The PDK used here is IHP SG13G2 with a modified .lib file: the timing, capacitance and power values were changed, while the .lef, .gds and wire RC files are unchanged. All results below are for the modified .lib, and differ from what the original PDK gives.

File: src/rtl/lfsr_pkg.sv
// Shared LFSR definitions: maximal-length XNOR tap masks and the single-step function.
package lfsr_pkg;

  localparam int unsigned LFSR_MAX_WIDTH = 32;

  // Bit t-1 is set for tap t of the XNOR maximal-length table, for widths 3..32.
  function automatic logic [LFSR_MAX_WIDTH-1:0] lfsr_taps(input int unsigned width);
    logic [LFSR_MAX_WIDTH-1:0] taps;
    taps = '0;
    case (width)
      3:       taps = 32'h0000_0006;
      4:       taps = 32'h0000_000C;
      5:       taps = 32'h0000_0014;
      6:       taps = 32'h0000_0030;
      7:       taps = 32'h0000_0060;
      8:       taps = 32'h0000_00B8;
      9:       taps = 32'h0000_0110;
      10:      taps = 32'h0000_0240;
      11:      taps = 32'h0000_0500;
      12:      taps = 32'h0000_0829;
      13:      taps = 32'h0000_100D;
      14:      taps = 32'h0000_2015;
      15:      taps = 32'h0000_6000;
      16:      taps = 32'h0000_D008;
      17:      taps = 32'h0001_2000;
      18:      taps = 32'h0002_0400;
      19:      taps = 32'h0004_0023;
      20:      taps = 32'h0009_0000;
      21:      taps = 32'h0014_0000;
      22:      taps = 32'h0030_0000;
      23:      taps = 32'h0042_0000;
      24:      taps = 32'h00E1_0000;
      25:      taps = 32'h0120_0000;
      26:      taps = 32'h0200_0023;
      27:      taps = 32'h0400_0013;
      28:      taps = 32'h0900_0000;
      29:      taps = 32'h1400_0000;
      30:      taps = 32'h2000_0029;
      31:      taps = 32'h4800_0000;
      32:      taps = 32'h8020_0003;
      default: taps = '0;
    endcase
    return taps;
  endfunction

  // Caller truncates to its own width; taps never reach above it, so upper bits are don't-care.
  function automatic logic [LFSR_MAX_WIDTH-1:0] lfsr_step(
    input logic [LFSR_MAX_WIDTH-1:0] state,
    input logic [LFSR_MAX_WIDTH-1:0] taps
  );
    return {state[LFSR_MAX_WIDTH-2:0], ~^(state & taps)};
  endfunction

endpackage

File: src/rtl/lfsr_digit_gen_leap.sv
// Combinational STEPS-fold advance of one XNOR Fibonacci LFSR.
module lfsr_leap
  import lfsr_pkg::*;
#(
  parameter int unsigned WIDTH = 32,
  parameter int unsigned STEPS = 4
) (
  input  logic [WIDTH-1:0] state,
  output logic [WIDTH-1:0] leaped
);

  localparam logic [LFSR_MAX_WIDTH-1:0] Taps = lfsr_taps(WIDTH);

  always_comb begin
    leaped = state;
    for (int unsigned i = 0; i < STEPS; i++) begin
      leaped = WIDTH'(lfsr_step(LFSR_MAX_WIDTH'(leaped), Taps));
    end
  end

endmodule

File: src/rtl/lfsr_digit_gen.sv
// Multi-channel pseudo-random digit source with valid/ready output and runtime reseed.
module lfsr_digit_gen
  import lfsr_pkg::*;
#(
  parameter int unsigned      WIDTH    = 32,
  parameter int unsigned      CHANNELS = 4,
  parameter int unsigned      DIGIT_W  = 4,
  parameter logic [WIDTH-1:0] SEED     = '0
) (
  input  logic                          clk,
  input  logic                          reset,
  input  logic                          seed_load,
  input  logic [WIDTH-1:0]              seed_in,
  input  logic                          out_ready,
  output logic                          out_valid,
  output logic [CHANNELS*DIGIT_W-1:0]   out_data,
  output logic [CHANNELS-1:0]           seed_fixed
);

  logic valid_q, valid_d;
  logic fire;

  assign fire      = valid_q & out_ready;
  assign out_valid = valid_q;

  // A reload withdraws the current word for one cycle so the new stream starts cleanly.
  always_comb begin
    valid_d = ~seed_load;
  end

  always_ff @(posedge clk) begin
    if (reset) begin
      valid_q <= 1'b0;
    end else begin
      valid_q <= valid_d;
    end
  end

  for (genvar k = 0; k < CHANNELS; k++) begin : gen_ch
    logic [WIDTH-1:0] state_q, state_d;
    logic [WIDTH-1:0] leaped;
    logic [WIDTH-1:0] rst_seed, load_seed;
    logic             load_lockup;
    logic             fixed_q, fixed_d;

    assign rst_seed    = SEED ^ WIDTH'(k);
    assign load_seed   = seed_in ^ WIDTH'(k);
    assign load_lockup = &load_seed;

    lfsr_leap #(
      .WIDTH (WIDTH),
      .STEPS (DIGIT_W)
    ) u_leap (
      .state  (state_q),
      .leaped (leaped)
    );

    // Reload takes priority over a coincident transfer; the presented word counts as consumed.
    always_comb begin
      state_d = state_q;
      fixed_d = fixed_q;
      if (seed_load) begin
        state_d = load_lockup ? '0 : load_seed;
        fixed_d = fixed_q | load_lockup;
      end else if (fire) begin
        state_d = leaped;
      end
    end

    always_ff @(posedge clk) begin
      if (reset) begin
        state_q <= (&rst_seed) ? '0 : rst_seed;
        fixed_q <= 1'b0;
      end else begin
        state_q <= state_d;
        fixed_q <= fixed_d;
      end
    end

    assign out_data[k*DIGIT_W +: DIGIT_W] = state_q[DIGIT_W-1:0];
    assign seed_fixed[k]                  = fixed_q;
  end

endmodule

File: config.mk
export PLATFORM = ihp-sg13g2
export DESIGN_NAME = lfsr_digit_gen
export DESIGN_NICKNAME = d
export VERILOG_FILES = /design/src/rtl/lfsr_pkg.sv /design/src/rtl/lfsr_digit_gen_leap.sv /design/src/rtl/lfsr_digit_gen.sv
export SDC_FILE = /design/constraint.sdc
export NUM_CORES = 1
export LEC_CHECK = 0
export BUFFER_PORTS_ARGS = -buffer_cell sg13g2_buf_1
export CAP_MARGIN = 20
export CELL_PAD_IN_SITES_DETAIL_PLACEMENT = 0
export CELL_PAD_IN_SITES_GLOBAL_PLACEMENT = 1
export CORE_MARGIN = 20
export CORE_UTILIZATION = 40
export DETAILED_ROUTE_END_ITERATION = 8
export HOLD_SLACK_MARGIN = 0.12
export LIB_FILES = /design/modified/sg13g2_stdcell_typ_1p20V_25C.lib
export PLACE_DENSITY_LB_ADDON = 0.08
export SYNTH_ARGS = -nofsm -noshare
export SYNTH_HDL_FRONTEND = slang
export SYNTH_SLANG_ARGS = --single-unit
File: constraint.sdc
create_clock -name clk -period 2 [get_ports clk]
set_input_delay 0.4 -clock clk [delete_from_list [all_inputs] [get_ports clk]]
set_output_delay 0.4 -clock clk [all_outputs]
set_load 0.02 [all_outputs]
File: ihp-sg13g2_excerpts/config.mk
# Excerpt of ihp-sg13g2/config.mk
# The design's config.mk overrides what is set with ?=.
export DONT_USE_CELLS += \
sg13g2_lgcp_1 \
sg13g2_sighold \
sg13g2_slgcp_1 \
sg13g2_dfrbp_2
export MIN_ROUTING_LAYER    ?= Metal2
export MAX_ROUTING_LAYER    ?= Metal5
File: ihp-sg13g2_excerpts/tech.lef
# Excerpt of ihp-sg13g2/lef/sg13g2_tech.lef
LAYER Metal2
  TYPE ROUTING ;
  DIRECTION VERTICAL ;
  PITCH 0.48 ;
  WIDTH 0.20 ;
END Metal2
LAYER Metal3
  TYPE ROUTING ;
  DIRECTION HORIZONTAL ;
  PITCH 0.42 ;
  WIDTH 0.20 ;
END Metal3
LAYER Metal4
  TYPE ROUTING ;
  DIRECTION VERTICAL ;
  PITCH 0.48 ;
  WIDTH 0.20 ;
END Metal4
LAYER Metal5
  TYPE ROUTING ;
  DIRECTION HORIZONTAL ;
  PITCH 0.42 ;
  WIDTH 0.20 ;
END Metal5
# Excerpt of ihp-sg13g2/lef/sg13g2_stdcell.lef
SITE CoreSite
  CLASS CORE ;
  SIZE 0.48 BY 3.78 ;
END CoreSite
File: ihp-sg13g2_excerpts/setRC.tcl
# Excerpt of ihp-sg13g2/setRC.tcl
# kohm/um and pF/um, for estimates until the routed wires are extracted.
set_layer_rc -layer Metal2 -resistance 2.53519E-03 -capacitance 1.69121E-04
set_layer_rc -layer Metal3 -resistance 1.54329E-03 -capacitance 1.82832E-04
set_layer_rc -layer Metal4 -resistance 6.31424E-04 -capacitance 1.66454E-04
set_layer_rc -layer Metal5 -resistance 6.84051E-04 -capacitance 8.57431E-05
set_wire_rc -signal -resistance 2.07259E-03 -capacitance 1.73072E-04
set_wire_rc -clock -resistance 2.48603E-03 -capacitance 1.44812E-04
File: ihp-sg13g2_excerpts/modified/cells.lib
/* Modified .lib (not the original IHP SG13G2 values) */
/* An excerpt, not the whole library; the values are the modified ones that the flow read. It holds,
   for a selection of cell families, the type with the most total area after synthesis. Some cells
   of the worst setup path after layout are included. Some of that path's arcs have their delay
   table, with only the index points near the path's slews and loads. Further tables are examples,
   with their first few index points only. Everything else is left out. */
/* /design/modified/sg13g2_stdcell_typ_1p20V_25C.lib (modified) */
library (sg13g2_stdcell_typ_1p20V_25C) {
  delay_model : table_lookup;
  capacitive_load_unit (1,pf);
  leakage_power_unit : "1pW";
  time_unit : "1ns";
  voltage_unit : "1V";
  nom_voltage : 1.2;
  power_lut_template (POWER_7x7ds1) {
    variable_1 : input_transition_time;
    variable_2 : total_output_net_capacitance;
  }
  lu_table_template (TIMING_DELAY_7x7ds1) {
    variable_1 : input_net_transition;
    variable_2 : total_output_net_capacitance;
  }
  power_lut_template (passive_POWER_7x1ds1) {
    variable_1 : input_transition_time;
  }
  cell (sg13g2_a22oi_1) {
    area : 10.8486;
    cell_leakage_power : 227.739;
    pin (Y) {
      direction : "output";
      function : "!((A1*A2)+(B1*B2))";
      timing () {
        related_pin : "A1";
        timing_sense : negative_unate;
        timing_type : combinational;
        cell_rise (TIMING_DELAY_7x7ds1) {
          index_1 ("0.0186, 0.0966, 0.174");
          index_2 ("0.001, 0.0234");
          values ( \
            "0.0865205, 0.29688", \
            "0.131245, 0.35017", \
            "0.157841, 0.394526" \
          );
        }
      }
      internal_power () {
        related_pin : "B2";
        rise_power (POWER_7x7ds1) {
          index_1 ("0.0186, 0.0966");
          index_2 ("0.001, 0.0234, 0.039");
          values ( \
            "0.00169018, 0.00184978, 0.00184208", \
            "0.00151722, 0.00170209, 0.00174155" \
          );
        }
      }
    }
    pin (A1) {
      direction : "input";
      capacitance : 0.00282429;
    }
    pin (A2) {
      direction : "input";
      capacitance : 0.00281708;
    }
    pin (B1) {
      direction : "input";
      capacitance : 0.00276446;
    }
    pin (B2) {
      direction : "input";
      capacitance : 0.002744;
    }
  }
  cell (sg13g2_and2_1) {
    area : 9.072;
    cell_leakage_power : 218.8;
    pin (X) {
      direction : "output";
      function : "(A*B)";
      timing () {
        related_pin : "A";
        timing_sense : positive_unate;
        timing_type : combinational;
        cell_rise (TIMING_DELAY_7x7ds1) {
          index_1 ("0.0186, 0.0966");
          index_2 ("0.001, 0.0234");
          values ( \
            "0.0875127, 0.178308", \
            "0.130003, 0.222083" \
          );
        }
      }
    }
    pin (A) {
      direction : "input";
      capacitance : 0.00239001;
    }
    pin (B) {
      direction : "input";
      capacitance : 0.00238395;
    }
  }
  cell (sg13g2_buf_1) {
    area : 7.2576;
    cell_leakage_power : 241.594;
    pin (X) {
      direction : "output";
      function : "A";
      timing () {
        related_pin : "A";
        timing_sense : positive_unate;
        timing_type : combinational;
        cell_rise (TIMING_DELAY_7x7ds1) {
          index_1 ("0.0186, 0.0966, 0.174, 0.3294");
          index_2 ("0.001, 0.0234, 0.039, 0.0648");
          values ( \
            "0.0785274, 0.182198, 0.251048, 0.364694", \
            "0.131099, 0.23578, 0.304742, 0.41821", \
            "0.163985, 0.269831, 0.338662, 0.452321", \
            "0.209995, 0.320272, 0.388974, 0.502119" \
          );
        }
      }
    }
    pin (A) {
      direction : "input";
      capacitance : 0.00212759;
    }
  }
  cell (sg13g2_dfrbpq_1) {
    area : 48.9888;
    cell_leakage_power : 944.455;
    pin (Q) {
      direction : "output";
      function : "IQ";
      timing () {
        related_pin : "CLK";
        timing_sense : non_unate;
        timing_type : rising_edge;
        cell_rise (TIMING_DELAY_7x7ds1) {
          index_1 ("0.0186, 0.0966");
          index_2 ("0.001, 0.0234");
          values ( \
            "0.184448, 0.261436", \
            "0.228782, 0.306448" \
          );
        }
      }
    }
    pin (CLK) {
      direction : "input";
      capacitance : 0.00299125;
      internal_power () {
        rise_power (passive_POWER_7x1ds1) {
          index_1 ("0.0186, 0.0966, 0.174");
          values ( \
            "0.0112677, 0.0108737, 0.0109006" \
          );
        }
      }
    }
    pin (D) {
      direction : "input";
      capacitance : 0.00153319;
    }
    pin (RESET_B) {
      direction : "input";
      capacitance : 0.00549359;
    }
    ff (IQ,IQN) {
      clear : "RESET_B'";
      clocked_on : "CLK";
      next_state : "D";
    }
  }
  cell (sg13g2_inv_1) {
    area : 5.4432;
    cell_leakage_power : 74.9738;
    pin (Y) {
      direction : "output";
      function : "!(A)";
      timing () {
        related_pin : "A";
        timing_sense : negative_unate;
        timing_type : combinational;
        cell_rise (TIMING_DELAY_7x7ds1) {
          index_1 ("0.0186, 0.0966, 0.174");
          index_2 ("0.001, 0.0234, 0.039");
          values ( \
            "0.0283793, 0.117158, 0.176829", \
            "0.0549701, 0.175783, 0.237832", \
            "0.0682538, 0.222221, 0.291507" \
          );
        }
      }
    }
    pin (A) {
      direction : "input";
      capacitance : 0.00243733;
    }
  }
  cell (sg13g2_mux2_1) {
    area : 18.144;
    cell_leakage_power : 362.118;
    pin (X) {
      direction : "output";
      function : "(!S*A0)+(S*A1)";
      timing () {
        related_pin : "A0";
        timing_sense : positive_unate;
        timing_type : combinational;
        cell_rise (TIMING_DELAY_7x7ds1) {
          index_1 ("0.0186, 0.0966, 0.174");
          index_2 ("0.001, 0.0234");
          values ( \
            "0.0964255, 0.182619", \
            "0.13977, 0.226369", \
            "0.169266, 0.256955" \
          );
        }
      }
    }
    pin (A0) {
      direction : "input";
      capacitance : 0.00322544;
    }
    pin (A1) {
      direction : "input";
      capacitance : 0.00334615;
    }
    pin (S) {
      direction : "input";
      capacitance : 0.00585836;
    }
  }
  cell (sg13g2_nand4_1) {
    area : 10.8864;
    cell_leakage_power : 135.526;
    pin (Y) {
      direction : "output";
      function : "!(A*B*C*D)";
      timing () {
        related_pin : "A";
        timing_sense : negative_unate;
        timing_type : combinational;
        cell_rise (TIMING_DELAY_7x7ds1) {
          index_1 ("0.0186, 0.0966, 0.174");
          index_2 ("0.001, 0.0234, 0.039");
          values ( \
            "0.0307975, 0.10255, 0.151408", \
            "0.0593536, 0.151418, 0.20175", \
            "0.0735309, 0.190387, 0.246333" \
          );
        }
      }
    }
    pin (A) {
      direction : "input";
      capacitance : 0.00264135;
    }
    pin (B) {
      direction : "input";
      capacitance : 0.00276951;
    }
    pin (C) {
      direction : "input";
      capacitance : 0.00278674;
    }
    pin (D) {
      direction : "input";
      capacitance : 0.00275939;
    }
  }
  cell (sg13g2_nor2_1) {
    area : 7.2576;
    cell_leakage_power : 188.236;
    pin (Y) {
      direction : "output";
      function : "!(A+B)";
      timing () {
        related_pin : "A";
        timing_sense : negative_unate;
        timing_type : combinational;
        cell_rise (TIMING_DELAY_7x7ds1) {
          index_1 ("0.0186, 0.0966");
          index_2 ("0.001, 0.0234");
          values ( \
            "0.0377531, 0.155625", \
            "0.0590495, 0.183636" \
          );
        }
      }
    }
    pin (A) {
      direction : "input";
      capacitance : 0.00352719;
    }
    pin (B) {
      direction : "input";
      capacitance : 0.00338611;
    }
  }
  cell (sg13g2_o21ai_1) {
    area : 9.072;
    cell_leakage_power : 246.948;
    pin (Y) {
      direction : "output";
      function : "!((A1+A2)*B1)";
      timing () {
        related_pin : "A1";
        timing_sense : negative_unate;
        timing_type : combinational;
        cell_rise (TIMING_DELAY_7x7ds1) {
          index_1 ("0.0186, 0.0966");
          index_2 ("0.001, 0.0234, 0.039");
          values ( \
            "0.10561, 0.353331, 0.522955", \
            "0.15065, 0.404531, 0.574602" \
          );
        }
      }
      internal_power () {
        related_pin : "B1";
        rise_power (POWER_7x7ds1) {
          index_1 ("0.0186, 0.0966, 0.174");
          index_2 ("0.001, 0.0234, 0.039");
          values ( \
            "0.00113925, 0.00148473, 0.0014796", \
            "0.00103608, 0.00132595, 0.00135217", \
            "0.00113583, 0.00122864, 0.00132037" \
          );
        }
      }
    }
    pin (A1) {
      direction : "input";
      capacitance : 0.00354013;
    }
    pin (A2) {
      direction : "input";
      capacitance : 0.00350763;
    }
    pin (B1) {
      direction : "input";
      capacitance : 0.00337011;
    }
  }
  cell (sg13g2_tiehi) {
    area : 7.2576;
    cell_leakage_power : 90.5831;
    pin (L_HI) {
      direction : "output";
      function : "1";
    }
  }
  cell (sg13g2_xnor2_1) {
    area : 14.5152;
    cell_leakage_power : 377.848;
    pin (Y) {
      direction : "output";
      function : "!(A^B)";
      timing () {
        related_pin : "A";
        timing_sense : non_unate;
        timing_type : combinational;
        cell_rise (TIMING_DELAY_7x7ds1) {
          index_1 ("0.0186, 0.0966, 0.174");
          index_2 ("0.001, 0.0234, 0.039");
          values ( \
            "0.0663632, 0.227426, 0.337143", \
            "0.0999641, 0.266671, 0.376832", \
            "0.120838, 0.300568, 0.41168" \
          );
        }
      }
    }
    pin (A) {
      direction : "input";
      capacitance : 0.00483474;
    }
    pin (B) {
      direction : "input";
      capacitance : 0.00437595;
    }
  }
}
Results with the modified .lib:
## Word level (Yosys, flattened, before mapping)

Cells that the tools add are included.

| storage, ports and cells | value |
|---|---|
| register bits after elaboration | 133 |
| bits of input ports | 36 |
| output and inout bits | 21 |
| logic and storage cells | 51 |

| operators by class | value |
|---|---|
| mux-type cells | 12 |
| bitwise operators | 9 |
| reduce and logical (&&, ||, !) cells | 21 |

Operators with widths:

| cell | number |
|---|---|
| XNOR reduction 32 bit | 16 |
| 2-to-1 mux 32 bit | 12 |
| AND reduction 32 bit | 4 |
| bitwise OR 1 bit | 4 |
| NOT 1 bit | 3 |
| NOT 2 bit | 1 |
| nonzero test 2 bit | 1 |
| AND 1 bit | 1 |

## Depth between registers and ports, before layout

| depth | value |
|---|---|
| depth in word-level cells | 6 |
| mapped depth | 7 |
| mapped depth without buffers | 5 |

## By module

Synthesis repeated with hierarchy kept, for this count alone.

| second synthesis, totals | value |
|---|---|
| cells, all modules | 820 |
| area, all modules | 13858.4 µm² |

By module, submodules not included:

| module | times used | cells each | area an instance (µm²) |
|---|---|---|---|
| lfsr_digit_gen | 1 | 664 | 12406.9 |
| lfsr_leap | 4 | 39 | 362.9 |

## Worst setup path after synthesis

Ideal clock, no wire load.

| timing | value |
|---|---|
| kind | input port to flip-flop |
| from | input port seed_in[25] |
| to | register gen_ch[2].state_q[3] |
| library setup time | 0.171 ns |
| arrival time | 1.569 ns |
| required time | 1.829 ns |
| path slack | 0.260 ns |
| stages on the path | 7 |
| path through | nand4_1 -> nor4_2 -> nand4_1 -> buf_4 -> buf_8 -> a22oi_1 -> a21oi_1 |

| between the ends | value |
|---|---|
| longest elaborated chain between the ends | 3 |

RTL lines:

| element | RTL line | RTL |
|---|---|---|
| start, declared | lfsr_digit_gen.sv:13 | `input logic [WIDTH-1:0] seed_in,` |
| AND reduction 32 bit | lfsr_digit_gen.sv:48 | `assign load_lockup = &load_seed;` |
| 2-to-1 mux 32 bit | lfsr_digit_gen.sv:63 | `state_d = load_lockup ? '0 : load_seed;` |
| 2-to-1 mux 32 bit | lfsr_digit_gen.sv:62 | `if (seed_load) begin` |
| end signal, assigned | lfsr_digit_gen.sv:72 | `state_q <= (&rst_seed) ? '0 : rst_seed;` |
| end signal, assigned | lfsr_digit_gen.sv:75 | `state_q <= state_d;` |
| end, declared | lfsr_digit_gen.sv:40 | `logic [WIDTH-1:0] state_q, state_d;` |

No other way between the ends.
A chain may end at the register's enable or synchronous reset.

## Worst setup path after layout

| timing | value |
|---|---|
| from | register gen_ch[0].state_q[0] |
| to | output port out_data[0] |

RTL lines:

| element | RTL line | RTL |
|---|---|---|
| start, declared | lfsr_digit_gen.sv:40 |  |
| start signal, assigned | lfsr_digit_gen.sv:72 |  |
| start signal, assigned | lfsr_digit_gen.sv:75 |  |
| end, declared | lfsr_digit_gen.sv:16 | `output logic [CHANNELS*DIGIT_W-1:0] out_data,` |

No word-level cell between the ends.

## The excerpt's cells in the synthesized netlist

Cells by type:

| cell | number | area of all instances (µm²) |
|---|---|---|
| dfrbpq_1 | 133 | 6515.5 |
| a22oi_1 | 124 | 1345.2 |
| o21ai_1 | 129 | 1170.3 |
| xnor2_1 | 40 | 580.6 |
| buf_1 | 54 | 391.9 |
| and2_1 | 35 | 317.5 |
| nand4_1 | 9 | 98.0 |
| nor2_1 | 10 | 72.6 |
| inv_1 | 7 | 38.1 |
| mux2_1 | 2 | 36.3 |
| tiehi | 1 | 7.3 |
| other types (14) | 199 | 2003.1 |
| total | 743 | 12576.4 |

## Cell delays on the worst setup path of the routed design

With extracted wires. A load is pins plus wire; the timer also models wire resistance, so a delay can differ from the table's value at that load.

| launch | value |
|---|---|
| kind | flip-flop to output port |
| launch clock arrival | 0.6167 ns |

Arc by arc:

| cell | pins | transitions | input wire delay (ns) | input slew (ns) | load capacitance (pF) | arc delay (ns) |
|---|---|---|---|---|---|---|
| dfrbpq_1 | CLK to Q | rise to rise | 0.0000 | 0.0438 | 0.0136 | 0.2421 |
| buf_1 | A to X | rise to rise | 0.0002 | 0.0754 | 0.0389 | 0.2893 |
| buf_1 | A to X | rise to rise | 0.0004 | 0.2583 | 0.0250 | 0.3041 |

| end of the path | value |
|---|---|
| arrival time | 1.4534 ns |
| required time | 1.6000 ns |
| path slack | 0.1466 ns |

Results with the modified .lib:
==> impl_metrics.py <==
metrics = {
    "worst_setup_path": {
        "end_kind": "primary output",
        "rr_worst_depth": 6,
        "crit_path_top_delay_cell": "buf_1",
        "critPathMaxFanout": 4,
        "cp-start-kind": "flip-flop",
        "critPathMaxStageDelay_ns": 0.30,
        "cp.required_ns": 1.60,
        "crit_path_frequent_cell": "buf_1",
        "crit_chain": "buf_1 -> buf_1",
        "arrival_ns": 1.45,
        "crit_type": "reg2out",
        "cp_num_buf_inv": 2,
        "r2r_start": "out_valid$_SDFF_PP0_",
        "critical_path.top_delay_family": "buffers and inverters",
        "r2r_end": "gen_ch[3].state_q[3]$_SDFFE_PP0P_",
        "r2r_slack_ns": 0.23,
    },
    "layout": {
        "post_route_cells_drive_above_1_share_pct": 11.4,
        "area.growth.synth_to_final_pct": 31.1,
        "stdcell_count": 1078,
        "nNetsFinal": 1111,
        "diodes": 0,
    },
    "hold_path": {
        "hold_path_end": "out_valid$_SDFF_PP0_",
        "min_from": "reset",
        "hold_path_class": "in2reg",
        "holdPathStages": 3,
    },
    "die": {
        "fp-row-count": 46,
        "ios": 57,
        "nWellTaps": 0,
        "fp.dieW_um": 217,
        "die_height_um": 217,
        "start_util_pct": 40.9,
        "die_area_mm2": 0.0472,
        "core_mm2": 0.0308,
    },
    "timing": {
        "finClkSkew_ns": 0.0108,
        "min_period_ns": 1.85,
        "drv_slew": 0,
        "period_share_pct": 92.7,
        "finalSetupTns_ns": 0,
        "holdWs_ns": 0.238,
        "rsz0062_at_grt": "false",
        "fmax_mhz": 540,
        "drv_fanout": 1,
        "max-slew-margin-rel_pct": 85.9,
        "worst_pin_slew_ns": 0.352,
        "setup-violations-final": 0,
        "finalHoldViolCount": 0,
    },
    "clock_tree": {
        "cts.sinks": 133,
        "cts_buffer_depth": 3,
        "cts_made_buffers": 49,
        "ctsResizeCount": 0,
        "hold_buffers": 0,
        "cts_max_level": 5,
        "cts.clk_slew.worst_paths_ns": 0.04,
        "clock_latency_ns": 0.62,
        "tritoncts": "built",
        "clockRootBuffer": "buf_8",
        "cts_setup_buffers": 0,
    },
    "detailed_routing": {
        "drt-total-wl_mm": 30.7,
        "remaining_drc_errors": 0,
        "viasPerCell": 6.05,
        "via_count": 6520,
        "first_pass_iters": 4,
        "antenna_left": 0,
        "wire_per_inst_um": 28.5,
        "drtIter0Drc": 354,
    },
    "synthesis": {
        "syn_area_mm2": 0.0126,
        "ys_top_cells_by_area": "dfrbpq_1 52%, a22oi_1 11%, o21ai_1 9.3%",
        "synth.top_cells.by_count": "133 x dfrbpq_1, 129 x o21ai_1, 126 x a21oi_1, 124 x a22oi_1, 54 x buf_1",
        "yosysWarnings": 1,
        "yosys.cell_count.top_type": "dfrbpq_1",
        "synthCells": 743,
        "synth_sequential_area_ratio_pct": 51.8,
        "yosysTopAreaCellShare_pct": 51.8,
        "avgSynthCellArea_um2": 16.9,
        "synth-seq-cells": 133,
        "synth_top_area_cell": "dfrbpq_1",
        "yosysUniqueCellTypes": 25,
        "ys.flop_type": "dfrbpq_1",
    },
    "placed_design": {
        "port_buffers": 56,
        "gp_congestion": 0.517,
        "dp_cells": 1024,
        "dp.final_hpwl_mm": 24.2,
    },
    "run_status": {
        "violations": "fanout limit",
        "status": "finished, violations left",
    },
    "global_routing": {
        "grt_start_max_net_pins": 17,
        "first_global_vias": 6798,
        "grt_pass1_wl_mm": 46.8,
        "overflow": 0,
        "grt_usage_pct": 8.69,
        "antenna_found_initial": 0,
    },
    "run": {
        "cap_violations": 0,
    },
    "pwr": {
        "ir_worst_vdd_mv": 5.85,
        "p_per_area_mw_per_mm2": 481,
        "p_leak_nw": 1650,
    },
}
-- report_power, final --
part           internal, mW  switching (mW)
sequential             3.91           0.110
clock                  2.23           0.992
combinational         0.259           0.441
-- state kept, by name, summed over array words and instances (netlist names) --
register / cells
gen_ch.fixed_q: 4
gen_ch.state_q: 128
out_valid: 1
-- layer usage --
metal | track usage, % | routed length (um) | up-vias
Metal5 | 0 | 14 | -
Metal1 | - | - | 3367
Metal2 | 21.0 | 15900 | 2998
Metal3 | 14.4 | 14000 | 152
Metal4 | 0.121 | 847 | 3
-- through the flow --
stage | total power [mW] | area, um2 | utilization [%] | setup WS (ns)
global route | 8.20 | 16500 | 53.5 | 0.0736
global placement | 4.74 | 14900 | 48.4 | -0.318
finish | 7.94 | 16500 | 53.5 | 0.147
floorplan | 4.46 | 13500 | - | 0.260
detailed placement | 4.75 | 14900 | 48.4 | -0.374
CTS | 7.96 | 16500 | 53.5 | 0.137
-- cell families after synthesis --
| kind of cell | count (synthesis) | synth area share, % |
|---|---|---|
| and+or+nand+nor | 76 | 5.63 |
| xor gates and xnor gates | 42 | 4.85 |
| muxes | 2 | 0.289 |
| DFF | 133 | 51.8 |
| AOI/OAI and AO/OA | 383 | 29.5 |
| other | 1 | 0.0577 |
| buffers and inverters | 106 | 7.83 |
-- cell usage in the layout, fill, tap and decap left out, types with 2 or more instances in the layout --
cell,netlist,final
buf_8,6,58
nand3_1,4,4
nand2b_1,2,2
mux2_1,2,2
nand2_1,8,8
buf_16,0,17
nor2_1,10,10
inv_1,7,7
nor4_1,3,3
xnor2_1,40,40
a22oi_1,124,124
nor4_2,2,2
a21oi_1,126,126
o21ai_1,129,129
buf_1,54,181
nor3_1,2,2
dfrbpq_1,133,133
and2_1,35,35
nand4_1,9,9
buf_4,11,5
xor2_1,2,2
tiehi,1,133
a221oi_1,3,3
buf_2,28,41
-- worst max-delay path by stage --
stage | startpoint | end | cells past startpoint
final | gen_ch[0].state_q[0]$_SDFFE_PP0P_ | out_data[0] | 2
after global routing | gen_ch[0].state_q[0]$_SDFFE_PP0P_ | out_data[0] | 2
after CTS | gen_ch[0].state_q[0]$_SDFFE_PP0P_ | out_data[0] | 2
after detailed placement | seed_in[7] | gen_ch[0].state_q[6]$_SDFFE_PP0P_ | 9
after global placement | seed_in[25] | gen_ch[0].state_q[6]$_SDFFE_PP0P_ | 9
after floorplan | seed_in[25] | gen_ch[2].state_q[3]$_SDFFE_PP0P_ | 7
-- worst reg2reg max path: cells and delay by family (launching register included) --
kind | cells | stage delay [ns]
AO/OA/AOI/OAI | 3 | 0.60
flip-flops | 1 | 0.23
buffers and inverters | 3 | 0.76
-- layout make-up --
class	instances	area, um2
fillers	1745	14300
tie cells	133	965
multi-input cells	503	5070
repair buffers	248	2320
inverters	7	38.1
clock buffers	54	1580
flip-flops and latches	133	6520
Note: power is estimated with default switching activity, not from simulation.
